**src/rtl/uart_rx.sv**
```systemverilog
// UART receiver with 16x oversampling, LSB-first data and a configurable stop length.
// Define UART_RX_PARITY_EN to add an even-parity bit between the data and stop bits.
module uart_rx #(
  parameter int N_BITS   = 8,
  parameter int SB_TICKS = 16
) (
  input  logic              clock,
  input  logic              reset,
  input  logic              rx,
  input  logic              tick,
  output logic [N_BITS-1:0] dout,
  output logic              rx_done,
  output logic              frame_err,
  output logic              parity_err
);

  localparam int NW = (N_BITS > 1) ? $clog2(N_BITS) : 1;
  localparam logic [NW-1:0] LAST_BIT  = NW'(N_BITS - 1);
  localparam logic [3:0]    STOP_LAST = 4'(SB_TICKS - 1);
  localparam logic [3:0]    MID_START = 4'd7;
  localparam logic [3:0]    BIT_LAST  = 4'd15;

  typedef enum logic [2:0] {
    IDLE,
    START,
    DATA,
`ifdef UART_RX_PARITY_EN
    PARITY,
`endif
    STOP
  } state_t;

  logic              rxMeta_q;
  logic              rxS_q;
  state_t            state_q;
  logic [3:0]        s_q;
  logic [NW-1:0]     n_q;
  logic [N_BITS-1:0] shift_q;
  logic [N_BITS-1:0] shift_d;
  logic [N_BITS-1:0] dout_q;
  logic              rxDone_q;
  logic              frameErr_q;

  // The line idles high, so the synchronizer comes out of reset at 1 to avoid a false start.
  always_ff @(posedge clock) begin
    if (reset) begin
      rxMeta_q <= 1'b1;
      rxS_q    <= 1'b1;
    end else begin
      rxMeta_q <= rx;
      rxS_q    <= rxMeta_q;
    end
  end

  assign shift_d = {rxS_q, shift_q[N_BITS-1:1]};

`ifdef UART_RX_PARITY_EN
  logic parityBit_q;
  logic parityErr_q;
  logic parityErr_d;

  assign parityErr_d = (^shift_q) ^ parityBit_q;
`endif

  always_ff @(posedge clock) begin
    if (reset) begin
      state_q    <= IDLE;
      s_q        <= '0;
      n_q        <= '0;
      shift_q    <= '0;
      dout_q     <= '0;
      rxDone_q   <= 1'b0;
      frameErr_q <= 1'b0;
`ifdef UART_RX_PARITY_EN
      parityBit_q <= 1'b0;
      parityErr_q <= 1'b0;
`endif
    end else begin
      rxDone_q <= 1'b0;
      case (state_q)
        IDLE: begin
          if (!rxS_q) begin
            state_q <= START;
            s_q     <= '0;
          end
        end
        START: begin
          if (tick) begin
            if (s_q == MID_START) begin
              if (!rxS_q) begin
                state_q <= DATA;
                s_q     <= '0;
                n_q     <= '0;
              end else begin
                state_q <= IDLE;
              end
            end else begin
              s_q <= s_q + 4'd1;
            end
          end
        end
        DATA: begin
          if (tick) begin
            if (s_q == BIT_LAST) begin
              s_q     <= '0;
              shift_q <= shift_d;
              if (n_q == LAST_BIT) begin
`ifdef UART_RX_PARITY_EN
                state_q <= PARITY;
`else
                state_q <= STOP;
`endif
              end else begin
                n_q <= n_q + 1'b1;
              end
            end else begin
              s_q <= s_q + 4'd1;
            end
          end
        end
`ifdef UART_RX_PARITY_EN
        PARITY: begin
          if (tick) begin
            if (s_q == BIT_LAST) begin
              s_q         <= '0;
              parityBit_q <= rxS_q;
              state_q     <= STOP;
            end else begin
              s_q <= s_q + 4'd1;
            end
          end
        end
`endif
        STOP: begin
          if (tick) begin
            if (s_q == STOP_LAST) begin
              state_q    <= IDLE;
              rxDone_q   <= 1'b1;
              dout_q     <= shift_q;
              frameErr_q <= ~rxS_q;
`ifdef UART_RX_PARITY_EN
              parityErr_q <= parityErr_d;
`endif
            end else begin
              s_q <= s_q + 4'd1;
            end
          end
        end
        default: state_q <= IDLE;
      endcase
    end
  end

  assign dout      = dout_q;
  assign rx_done   = rxDone_q;
  assign frame_err = frameErr_q;
`ifdef UART_RX_PARITY_EN
  assign parity_err = parityErr_q;
`else
  assign parity_err = 1'b0;
`endif

endmodule

```
**config.mk**
```make
export PLATFORM = asap7
export DESIGN_NAME = uart_rx
export DESIGN_NICKNAME = d
export VERILOG_FILES = /design/src/rtl/uart_rx.sv
export SDC_FILE = /design/constraint.sdc
export NUM_CORES = 1
export LEC_CHECK = 0
export ABC_AREA = 1
export BUFFER_PORTS_ARGS = -buffer_cell BUFx4_ASAP7_75t_R
export CAP_MARGIN = 15
export CORE_ASPECT_RATIO = 2
export CORE_MARGIN = 1
export CORE_UTILIZATION = 29
export CORNER = WC
export CTS_BUF_LIST = BUFx2_ASAP7_75t_R
export CTS_CLUSTER_SIZE = 8
export DETAILED_ROUTE_END_ITERATION = 6
export GPL_TIMING_DRIVEN = 0
export SYNTH_ARGS = -nofsm -noshare
export SYNTH_HDL_FRONTEND = slang
export SYNTH_SLANG_ARGS = --single-unit
```
**constraint.sdc**
```tcl
# times in ps, capacitances in fF
create_clock -name clock -period 880 [get_ports clock]
set_clock_uncertainty 5 [all_clocks]
set_input_delay 132 -clock clock [delete_from_list [all_inputs] [get_ports clock]]
set_output_delay 132 -clock clock [all_outputs]
set_load 5 [all_outputs]
```
[Word level (Yosys, flattened, before mapping)]
Cells that the tools add are included.
W data, S select, Z words.
Cells by class
  add/subtract/negate cells: 2
  equality and inequality tests: 17
  multiplexer cells: 26
  bitwise logic cells: 3
  reduce and logical (&&, ||, !) cells: 9
Operator list (number)
  $mux W3: 14
  $mux W4: 7
  $ne A2 B2 Y1 const B: 11
  $pmux W4 S4: 1
  $pmux W3 S4: 1
  $reduce_and A8 Y1: 1
  $reduce_and A7 Y1: 1
  $eq A3 B2 Y1 const B: 2
  $pmux W3 S2: 1
  $reduce_and A3 Y1: 2
  $reduce_and A5 Y1: 1
  $add A4 B1 Y4 const B: 1
  $eq A4 B3 Y1 const B: 1
  $eq A4 B4 Y1 const B: 1
  $reduce_bool A4 Y1: 1
  $add A3 B1 Y3 const B: 1
  $eq A3 B1 Y1 const B: 1
  $eq A3 B3 Y1 const B: 1
  $logic_not A3 Y1: 1
  $not A1 Y1: 3
  $reduce_or A3 Y1: 1
  $mux W2: 1
  $reduce_bool A2 Y1: 1
  $mux W1: 1
Storage, ports and cells
  bits in registers: 30
  input port bits: 4
  output and inout bits: 11
  word-level logic and storage cells: 66

[Logic depth before layout (Yosys ltp)]
Gate-level depths: netlist of run 1.
  depth in word-level cells: 5
  gate-level depth with buffers: 10
  gate-level depth less buffers: 8

[Worst setup path after synthesis of run 1]
OpenSTA, ideal clock, no wires.
  path kind: flip-flop to flip-flop
  start point: register s_q[0]
  end point: register frameErr_q (netlist: frame_err)
  library setup time: 29.8 ps
  data arrival time: 359.5 ps
  data required time: 845.2 ps
  path slack: 485.7 ps
  cell stages (with the launch flop): 10
  buffers on the path: 1
  period minus slack after synthesis: 394.3 ps
  cells stage by stage: DFFHQNx1 > NOR2x2 > NAND2x2 > NOR2x2 > NAND2x2 > INVx2 > NAND2x2 > BUFx12f > OAI21x1 > NOR2x2
On the way
  cells in the longest elaborated chain, start to end: 2
Ends and longest elaborated chain
  start, declared: RTL line 36  | logic [3:0] s_q;
  start signal, assigned: RTL line 98  | s_q <= s_q + 4'd1;
  start signal, assigned: RTL line 117  | s_q <= s_q + 4'd1;
  start signal, assigned: RTL line 145  | s_q <= s_q + 4'd1;
  $eq A4 B4 Y1: RTL line 136  | if (s_q == STOP_LAST) begin
  $reduce_and A3 Y1 (no source line)
  end signal, assigned: RTL line 140  | frameErr_q <= ~rxS_q;
  end, declared: RTL line 42  | logic frameErr_q;
Every way passes these cells.
A chain may end at the register's enable or synchronous reset.

[Final worst setup path of run 1]
  start point: register s_q[0]
  end point: register dout_q[1] (netlist: dout[1])
On the way
  cells in the longest elaborated chain, start to end: 2
Ends and longest elaborated chain
  $eq A4 B4 Y1: RTL line 136
  $reduce_and A3 Y1 (no source line)
  end signal, assigned: RTL line 139  | dout_q <= shift_q;
  end, declared: RTL line 40  | logic [N_BITS-1:0] dout_q;
Every way passes these cells.

==> results.py, run 1 <==
metrics = {
    "outcome": {
        "status": "complete, no violations",
    },
    "power_and_ir_drop": {
        "intPower_uw": 38.65,
        "power_density_nw_per_um2": 1799,
        "comb_power_share_pct": 14.0,
        "swShare_pct": 29.82,
        "switchingPower_uw": 16.59,
        "power_leakage_uw": 0.3931,
        "p_total_uw": 55.63,
        "p_seq_share_pct": 56.4,
        "peakVddDrop_mv": 0.4309,
        "p_clk_share_pct": 29.5,
    },
    "die": {
        "die_h_um": 15.47,
        "fp.coreArea_um2": 88.59,
        "die_width_um": 8.734,
        "start_util_pct": 29.69,
        "fp.dieArea_um2": 135.1,
        "rows": 49,
        "ios": 15,
    },
    "clocking": {
        "cts_tree": "done",
        "cts_root_buf": "BUFx2",
        "post-cts-setup-buffers": 0,
        "htreeDepth": 2,
        "cts.sinks": 29,
        "ctsResizeCount": 0,
        "hold_buffers": 0,
        "clock_latency_ps": 76,
        "cts_made_buffers": 5,
        "clockBufferDepth": 2,
        "clk_pin_slew_ps": 47,
    },
    "synthesis": {
        "synth_seq_cells": 29,
        "ys_warn_count": 1,
        "yosys.area.top_type_share_pct": 32.15,
        "yosysSeqAreaShare_pct": 32.15,
        "ys.flop_type": "DFFHQNx1",
        "syn_inst": 210,
        "synth_top_cells_by_area": "DFFHQNx1 32%, OAI21x1 13%, AOI21x1 9.8%",
        "syn_nets": 214,
        "synth_most_common_cell": "INVx1",
        "synth_cell_types": 26,
        "synthArstFlopShare_pct": 0,
        "syn_area_um2": 26.30,
        "avgSynthCellArea_um2": 0.1252,
        "yosys.area.top_type": "DFFHQNx1",
        "synth_common_cells": "31 x INVx1, 29 x DFFHQNx1, 29 x OAI21x1",
    },
    "global_route": {
        "grt_pass1_wl_um": 719,
        "grt_pass1_vias": 1637,
        "grt_start_max_net_pins": 11,
        "gr-total-overflow": 0,
        "grt_use_total_pct": 4.245,
    },
    "critical_path": {
        "startpoint_type": "flip-flop",
        "crit_required_ps": 932,
        "cp_max_fo": 10,
        "endpoint_kind": "flip-flop",
        "arrival_ps": 484,
        "crit_type": "flip-flop to flip-flop",
    },
    "timing": {
        "slew_violations": 0,
        "relSlewSlack_pct": 66.38,
        "fin_hold_ws_ps": 57.93,
        "grt_setup_unrepaired": "no",
        "tightest_slew_ps": 107.6,
        "finalSetupTns_ps": 0,
        "fin_crit_sh_pct": 49.13,
        "min_period_ps": 432.3,
        "fmax_mhz": 2313,
        "finalSetupViolCount": 0,
        "hold_viol": 0,
    },
    "route": {
        "top_layer_used": "M5",
        "wl_m3_um": 260,
        "dr.pass1.iters": 2,
        "route.m4.wl_um": 17,
        "drt-initial-drc-count": 15,
        "post-route-drc-count": 0,
        "wl_per_cell_um": 1.259,
        "viasPerCell": 4.866,
        "wl_um": 413,
        "vias": 1596,
        "m2_length_um": 119,
        "ant_nets": 0,
    },
    "cells_and_area": {
        "final_cells": 328,
        "drive_above_1_share_pct": 30.00,
        "fin_util_pct": 34.91,
        "num_antenna_cells": 0,
        "nets": 233,
        "area_delta_synth_final_pct": 17.57,
    },
    "placement": {
        "gp_congestion": 0.4909,
        "place_inst": 320,
        "hpwl_um": 344,
        "numPortBuffers": 12,
    },
    "worst_hold_path": {
        "min_path_type": "flip-flop to flip-flop",
    },
    "run": {
        "maxCapViolCount": 0,
    },
}
power by group through the flow:
stage / logic, µW / clock network [µW] / registers [µW]
detailed placement: 7.84 / 0 / 32.7
global placement: 7.85 / 0 / 32.7
CTS: 7.87 / 17.1 / 31.4
global route: 8.20 / 18.2 / 31.4
finish: 7.80 / 16.4 / 31.4
floorplan: 6.79 / 0 / 32.7
cell type report:
cell class	count	area [µm²]
fillers	447	57.66
clock buffers	5	0.3645
flip-flops and latches	29	8.456
tie cells	1	0.04374
well taps	98	2.858
clock inverters	3	0.1750
inverters	37	1.750
plain buffers	10	1.268
repair buffers	12	1.225
multi-input cells	133	14.78
worst paths after layout:
path	startpoint	endpoint	slack, ps	cells past startpoint
max reg2reg	s_q[0]$_SDFFE_PP0P_	dout[1]$_SDFFE_PP0P_	448	9
min	rxMeta_q$_SDFF_PP1_	rxS_q$_SDFF_PP1_	58	1
max	s_q[0]$_SDFFE_PP0P_	dout[1]$_SDFFE_PP0P_	448	9
min reg2reg	rxMeta_q$_SDFF_PP1_	rxS_q$_SDFF_PP1_	58	1
worst max-delay path: stages (launching register included):
cell and delay (ps):
DFFHQNx1 113, NOR2x2 49, NAND2x2 41, NOR2x2 35
NAND2x2 28, INVx2 17, NAND2x2 40, BUFx12f 43
OAI21x1 22, NOR2x2 16
stage by stage:
step                      worst slack (ps)  area, µm²
final                                447.7      30.92
after global routing                 425.8      30.92
after CTS                            441.4      30.92
after detailed placement             449.1      30.38
after global placement               449.7      30.38
after floorplan                      485.7      26.30
metal layers:
metal,track usage (%),vias to the layer above
M1,-,695
M2,6.211,855
M3,10.64,33
M4,1.066,13
M5,2.307,0
M6,0,0
M7,0,-
cell families (layout without fill, tap and decap cells):
family,after synthesis,in the layout,synth area share (%)
DFF,29,29,32.15
buffers and inverters,47,67,11.47
and+or+nand+nor,74,74,30.43
xor gates and xnor gates,1,1,0.6098
other,1,1,0.1663
AOI/OAI and AO/OA,58,58,25.17
sequential cells by signal, summed over array words and instances, names as in the netlist:
register,flops
s_q,4
rxMeta_q,1
state_q,2
rxS_q,1
dout,8
n_q,3
shift_q,8
rx_done,1
frame_err,1
placed cells by master (no fill, tap or decap), drive strengths merged:
| cell type | netlist | routed |
|---|---|---|
| OR2 | 1 | 1 |
| AOI21 | 22 | 22 |
| OAI21 | 29 | 29 |
| DFFHQN | 29 | 29 |
| BUF | 10 | 27 |
| XNOR2 | 1 | 1 |
| NOR3 | 1 | 1 |
| NOR2 | 22 | 22 |
| AND3 | 1 | 1 |
| NAND3 | 8 | 8 |
| NAND2 | 20 | 20 |
| OA21 | 4 | 4 |
| INV | 37 | 40 |
| AO21 | 3 | 3 |
| TIELO | 1 | 1 |
| AND2 | 12 | 12 |
| OR3 | 9 | 9 |
(Power assumes the default switching activity.)
==> run 2, diff against run 1 <==
==> constraint.sdc (replaced) <==
# times in ps, capacitances in fF
create_clock -name clock -period 350 [get_ports clock]
set_clock_uncertainty 5 [all_clocks]
set_input_delay 52.5 -clock clock [delete_from_list [all_inputs] [get_ports clock]]
set_output_delay 52.5 -clock clock [all_outputs]
set_load 5 [all_outputs]
==> results.py, run 2 (synthesized netlist as in run 1, its figures left out) <==
metrics = {
    "timing": {
        "slew_violations": 0,
        "relSlewSlack_pct": 66.65,
        "tightest_slew_ps": 106.7,
        "fin_crit_sh_pct": 102.6,
        "fmax_mhz": 2784,
        "grt_setup_unrepaired": "yes",
        "hold_viol": 0,
        "min_period_ps": 359.2,
        "timing.final.ws_setup_ps": -9.203,
        "finalSetupTns_ps": -72.88,
        "finalSetupViolCount": 12,
    },
    "outcome": {
        "status": "finished with violations",
        "violations": "setup timing",
    },
    "clocking": {
        "cts_made_buffers": 5,
        "clock_latency_ps": 75,
        "htreeDepth": 2,
        "cts_tree": "done",
        "clockBufferDepth": 2,
        "cts.sinks": 29,
        "clk_pin_slew_ps": 48,
        "hold_buffers": 0,
        "cts_root_buf": "BUFx2",
    },
    "critical_path": {
        "arrival_ps": 408,
        "endpoint_kind": "flip-flop",
        "crit_type": "flip-flop to flip-flop",
        "startpoint_type": "flip-flop",
        "crit_required_ps": 398,
        "cp_max_fo": 10,
    },
    "cells_and_area": {
        "drive_above_1_share_pct": 39.20,
        "num_antenna_cells": 0,
        "final_cell_mix": "29 x INVx1, 29 x OAI21x1, 29 x DFFHQNx1, 23 x BUFx2, 22 x AOI21x1",
        "nets": 253,
        "area_delta_synth_final_pct": 27.44,
    },
    "power_and_ir_drop": {
        "comb_power_share_pct": 16.2,
        "switchingPower_uw": 42.60,
        "intPower_uw": 101.0,
        "p_clk_share_pct": 29.3,
        "peakVddDrop_mv": 0.9743,
        "swShare_pct": 29.57,
        "power_leakage_uw": 0.4604,
        "p_seq_share_pct": 54.5,
        "power_density_nw_per_um2": 4297,
    },
    "die": {
        "fp.dieArea_um2": 135.1,
        "die_width_um": 8.734,
        "ios": 15,
        "die_h_um": 15.47,
        "start_util_pct": 29.69,
        "fp.coreArea_um2": 88.59,
        "rows": 49,
    },
    "route": {
        "ant_nets": 0,
        "wl_per_cell_um": 1.224,
        "vias": 1643,
        "dr.pass1.iters": 2,
        "post-route-drc-count": 0,
        "wl_um": 426,
        "drt-initial-drc-count": 5,
        "viasPerCell": 4.721,
    },
    "worst_hold_path": {
        "min_path_type": "input pin to flip-flop",
    },
    "global_route": {
        "grt_start_max_net_pins": 11,
        "grt_use_total_pct": 4.269,
        "grt_pass1_wl_um": 735,
        "grt_pass1_vias": 1674,
        "gr-total-overflow": 0,
    },
    "run": {
        "maxCapViolCount": 0,
    },
    "placement": {
        "hpwl_um": 339.3,
        "gp_congestion": 0.4952,
        "numPortBuffers": 12,
        "pre_cts_slack_ps": -79.92,
    },
}
## run 2: cell count changes in the layout (fill, tap and decap cells not counted), sizes merged
cell | before | now
BUF | 27 | 48
INV | 40 | 39
## run 2: worst paths after layout
check | startpoint | to | slack [ps] | depth (start not counted)
setup / recovery | s_q[0]$_SDFFE_PP0P_ | dout[0]$_SDFFE_PP0P_ | -9 | 9
hold / removal | reset | shift_q[4]$_SDFFE_PP0P_ | 9 | 2
setup reg to reg | s_q[0]$_SDFFE_PP0P_ | dout[0]$_SDFFE_PP0P_ | -9 | 9
hold reg to reg | rxMeta_q$_SDFF_PP1_ | rxS_q$_SDFF_PP1_ | 57 | 1
## run 2: power groups by stage
| stage | Clock, µW | Combinational [µW] | Sequential (µW) |
|---|---|---|---|
| 5_1_grt | 45.7 | 24.4 | 78.5 |
| 3_3_place_gp | 0 | 19.4 | 82.2 |
| 3_5_place_dp | 0 | 19.4 | 82.2 |
| 4_1_cts | 43.1 | 22.3 | 78.5 |
| 2_1_floorplan | 0 | 16.9 | 82.1 |
| 6_report | 42.3 | 23.3 | 78.5 |
## run 2: critical path, stage by stage, from the launching register on
cell	delay, ps
DFFHQNx1	101
NOR2x2	31
NAND2x2	29
NOR2x2	29
NAND2x2	24
INVx2	15
NAND2x2	28
BUFx12f	36
OAI21x1	21
NOR2x2	15
## run 2: routing by layer
layer	up-vias	global-route usage (%)	wire length (µm)
M1	734	-	-
M4	13	1.127	13
M5	0	1.488	12
M2	859	6.636	133
M6	0	0	0
M7	-	0	0
M3	37	10.95	267
## run 2: through the flow
stage | std cells | utilization, % | power, µW | hold WS (ps) | area, µm²
2_1_floorplan | 210 | - | 99.00 | 62.32 | 26.43
3_3_place_gp | 320 | 34.45 | 101.6 | 63.17 | 30.52
3_5_place_dp | 320 | 34.45 | 101.6 | 62.82 | 30.52
4_1_cts | 344 | 37.11 | 143.9 | 8.985 | 32.88
5_1_grt | 348 | 37.84 | 148.6 | 5.465 | 33.52
6_report | 348 | 37.84 | 144.0 | 8.991 | 33.52
## run 2: timing repair
action	4_1_cts	5_1_grt
setup endpoints to repair	26	22
gates resized for setup	12	5
setup buffers	16	4
pin swaps	9	6
## run 2: final cells by class
class                           count  area, µm²
Fill cell                         449      55.07
Multi-Input combinational cell    133      15.22
Sequential cell                    29      8.456
Timing Repair Buffer               32      3.062
Tap cell                           98      2.858
Inverter                           37      1.852
Buffer                             10      1.473
Clock buffer                        6     0.4374
Clock inverter                      2     0.1166
Tie cell                            1    0.04374
==> run 3, diff against run 2 <==
--- a/config.mk
+++ b/config.mk
@@ -16,6 +16,9 @@
 export CTS_CLUSTER_SIZE = 8
 export DETAILED_ROUTE_END_ITERATION = 6
 export GPL_TIMING_DRIVEN = 0
+export MAX_ROUTING_LAYER = M5
+export REMOVE_ABC_BUFFERS = 1
+export SLEW_MARGIN = 10
 export SYNTH_ARGS = -nofsm -noshare
 export SYNTH_HDL_FRONTEND = slang
 export SYNTH_SLANG_ARGS = --single-unit
==> results.py, run 3 (synthesized netlist as in run 1, its figures left out) <==
metrics = {
    "placement": {
        "hpwl_um": 302.5,
        "gp_congestion": 0.5011,
        "dpl_cell_area_um2": 29.48,
        "numPortBuffers": 13,
    },
    "global_route": {
        "grt_pass1_wl_um": 759,
        "grt_use_total_pct": 5.716,
        "grt_pass1_vias": 1699,
        "grt_start_max_net_pins": 20,
        "gr-total-overflow": 0,
    },
    "outcome": {
        "status": "finished with violations",
        "violations": "setup timing",
    },
    "critical_path": {
        "crit_top_cell": "AOI21x1",
        "arrival_ps": 406,
        "r2r-end": "n_q[2]$_SDFFE_PP0P_",
        "timing.rr.start": "state_q[1]$_SDFFE_PP0P_",
        "cpMaxStageDelayCell": "DFFHQNx2",
        "crit_required_ps": 398,
        "crit_type": "flip-flop to flip-flop",
        "path_cells": "BUFx6f -> AOI21x1 -> AND2x2 -> AOI21x1 -> INVx2 -> OAI21x1 -> AOI21x1",
        "startpoint_type": "flip-flop",
        "crit_path_max_incr_delay_ps": 115,
        "rr_worst_depth": 7,
        "cp_max_fo": 6,
        "endpoint_kind": "flip-flop",
        "ff2ff_setup_slack_ps": -9,
    },
    "cells_and_area": {
        "num_antenna_cells": 0,
        "final_cell_mix": "29 x INVx1, 29 x OAI21x1, 27 x DFFHQNx1, 24 x BUFx2, 22 x AOI21x1",
        "drive_above_1_share_pct": 40.55,
        "nets": 257,
        "area_delta_synth_final_pct": 27.11,
        "final_area_um2": 33.43,
        "num-fill-cells": 448,
        "fin_util_pct": 37.74,
    },
    "timing": {
        "tightest_slew_ps": 221.7,
        "fmax_mhz": 2789,
        "grt_setup_unrepaired": "yes",
        "hold_viol": 0,
        "fin_hold_ws_ps": 12.68,
        "slew_violations": 0,
        "relSlewSlack_pct": 30.73,
        "timing.final.ws_setup_ps": -8.614,
        "fin_crit_sh_pct": 102.5,
        "min_period_ps": 358.6,
        "finalSetupViolCount": 13,
    },
    "die": {
        "fp.coreArea_um2": 88.59,
        "die_h_um": 15.47,
        "start_util_pct": 29.69,
        "rows": 49,
        "ios": 15,
        "die_width_um": 8.734,
        "fp.dieArea_um2": 135.1,
    },
    "clocking": {
        "clk_pin_slew_ps": 45,
        "clockBufferDepth": 2,
        "cts_tree": "done",
        "hold_buffers": 0,
        "cts_made_buffers": 5,
        "cts_root_buf": "BUFx2",
        "cts.sinks": 29,
        "clock_latency_ps": 75,
        "htreeDepth": 2,
    },
    "power_and_ir_drop": {
        "peakVddDrop_mv": 1.299,
        "p_seq_share_pct": 54.7,
        "comb_power_share_pct": 16.2,
        "power_density_nw_per_um2": 4313,
        "switchingPower_uw": 42.18,
        "intPower_uw": 101.6,
        "p_total_uw": 144.2,
        "p_clk_share_pct": 29.1,
        "power_leakage_uw": 0.4586,
        "swShare_pct": 29.25,
    },
    "route": {
        "dr.pass1.iters": 2,
        "wl_per_cell_um": 1.236,
        "vias": 1660,
        "wl_um": 435,
        "drt-initial-drc-count": 17,
        "post-route-drc-count": 0,
        "ant_nets": 0,
        "viasPerCell": 4.716,
    },
    "worst_hold_path": {
        "min_to": "rxMeta_q$_SDFF_PP1_",
        "min_path_cells": 2,
        "holdCritStartpoint": "rx",
        "min_path_type": "input pin to flip-flop",
    },
    "run": {
        "maxCapViolCount": 0,
    },
}
[run 3: changes by cell type in the layout (fill, tap and decap cells not counted), sizes merged]
cell,before,now
BUF,48,52
[run 3: area by class of cell]
class                      instances  area (µm²)  area share (%)
inverter                          37       1.779           5.321
timing repair buffer              46       4.505           13.48
tie                                1     0.04374          0.1308
clock inverter                     2      0.1166          0.3489
clock buffer                       6      0.4374           1.308
sequential                        29       8.486           25.38
tap                               98       2.858           8.548
multi-input combinational        133       15.21           45.49
[run 3: critical path, delay by kind of cell, from the launching register on]
family                 cells  cell delay [ps]
AO/OA/AOI/OAI              4              101
buffers and inverters      2               75
AND/OR/NAND/NOR            1               39
flip-flops                 1              115
[run 3: how the worst max path moves through the flow]
stage                                        from                    to  slack (ps)  cells after the start
final                     state_q[1]$_SDFFE_PP0P_   n_q[2]$_SDFFE_PP0P_          -9                      7
after global routing          s_q[0]$_SDFFE_PP0P_  dout[7]$_SDFFE_PP0P_         -25                      9
after global placement    state_q[1]$_SDFFE_PP0P_   n_q[2]$_SDFFE_PP0P_        -162                      6
after floorplan           state_q[1]$_SDFFE_PP0P_   n_q[2]$_SDFFE_PP0P_        -106                      6
after CTS                 state_q[0]$_SDFFE_PP0P_   n_q[2]$_SDFFE_PP0P_         -10                      7
after detailed placement  state_q[1]$_SDFFE_PP0P_  dout[0]$_SDFFE_PP0P_        -117                      8
[run 3: power groups by stage]
stage / Clock [µW] / Combinational (µW) / Sequential (µW)
2_1_floorplan: 0 / 13.3 / 82.9
3_5_place_dp: 0 / 17.0 / 83.1
4_1_cts: 43.4 / 22.4 / 78.9
3_3_place_gp: 0 / 17.0 / 83.1
5_1_grt: 45.8 / 24.5 / 78.9
6_report: 42.0 / 23.3 / 78.9
[run 3: layer usage]
| metal | routed length, µm | vias to the layer above | global-route usage [%] |
|---|---|---|---|
| M1 | - | 742 | - |
| M5 | 16 | 0 | 2.095 |
| M2 | 152 | 875 | 7.715 |
| M6 | 0 | 0 | - |
| M3 | 254 | 32 | 10.13 |
| M7 | 0 | - | - |
| M4 | 11 | 11 | 1.127 |
[run 3: through the flow]
stage | TNS, ps | setup slack (ps) | std cells
final | -86.49 | -8.614 | 352
after global routing | -347.8 | -25.17 | 352
after CTS | -128.3 | -10.43 | 348
after detailed placement | -2112 | -117.3 | 313
after global placement | -2729 | -162.0 | 311
after floorplan | -1518 | -106.3 | 200
[run 3: what timing repair did]
| action | CTS | global route |
|---|---|---|
| setup buffers | 26 | 4 |
| hold endpoints to repair | 0 | 0 |
| setup endpoints to repair | 27 | 26 |
| cloned | 1 | 0 |
| pin swaps | 17 | 22 |
| resized for setup | 18 | 5 |
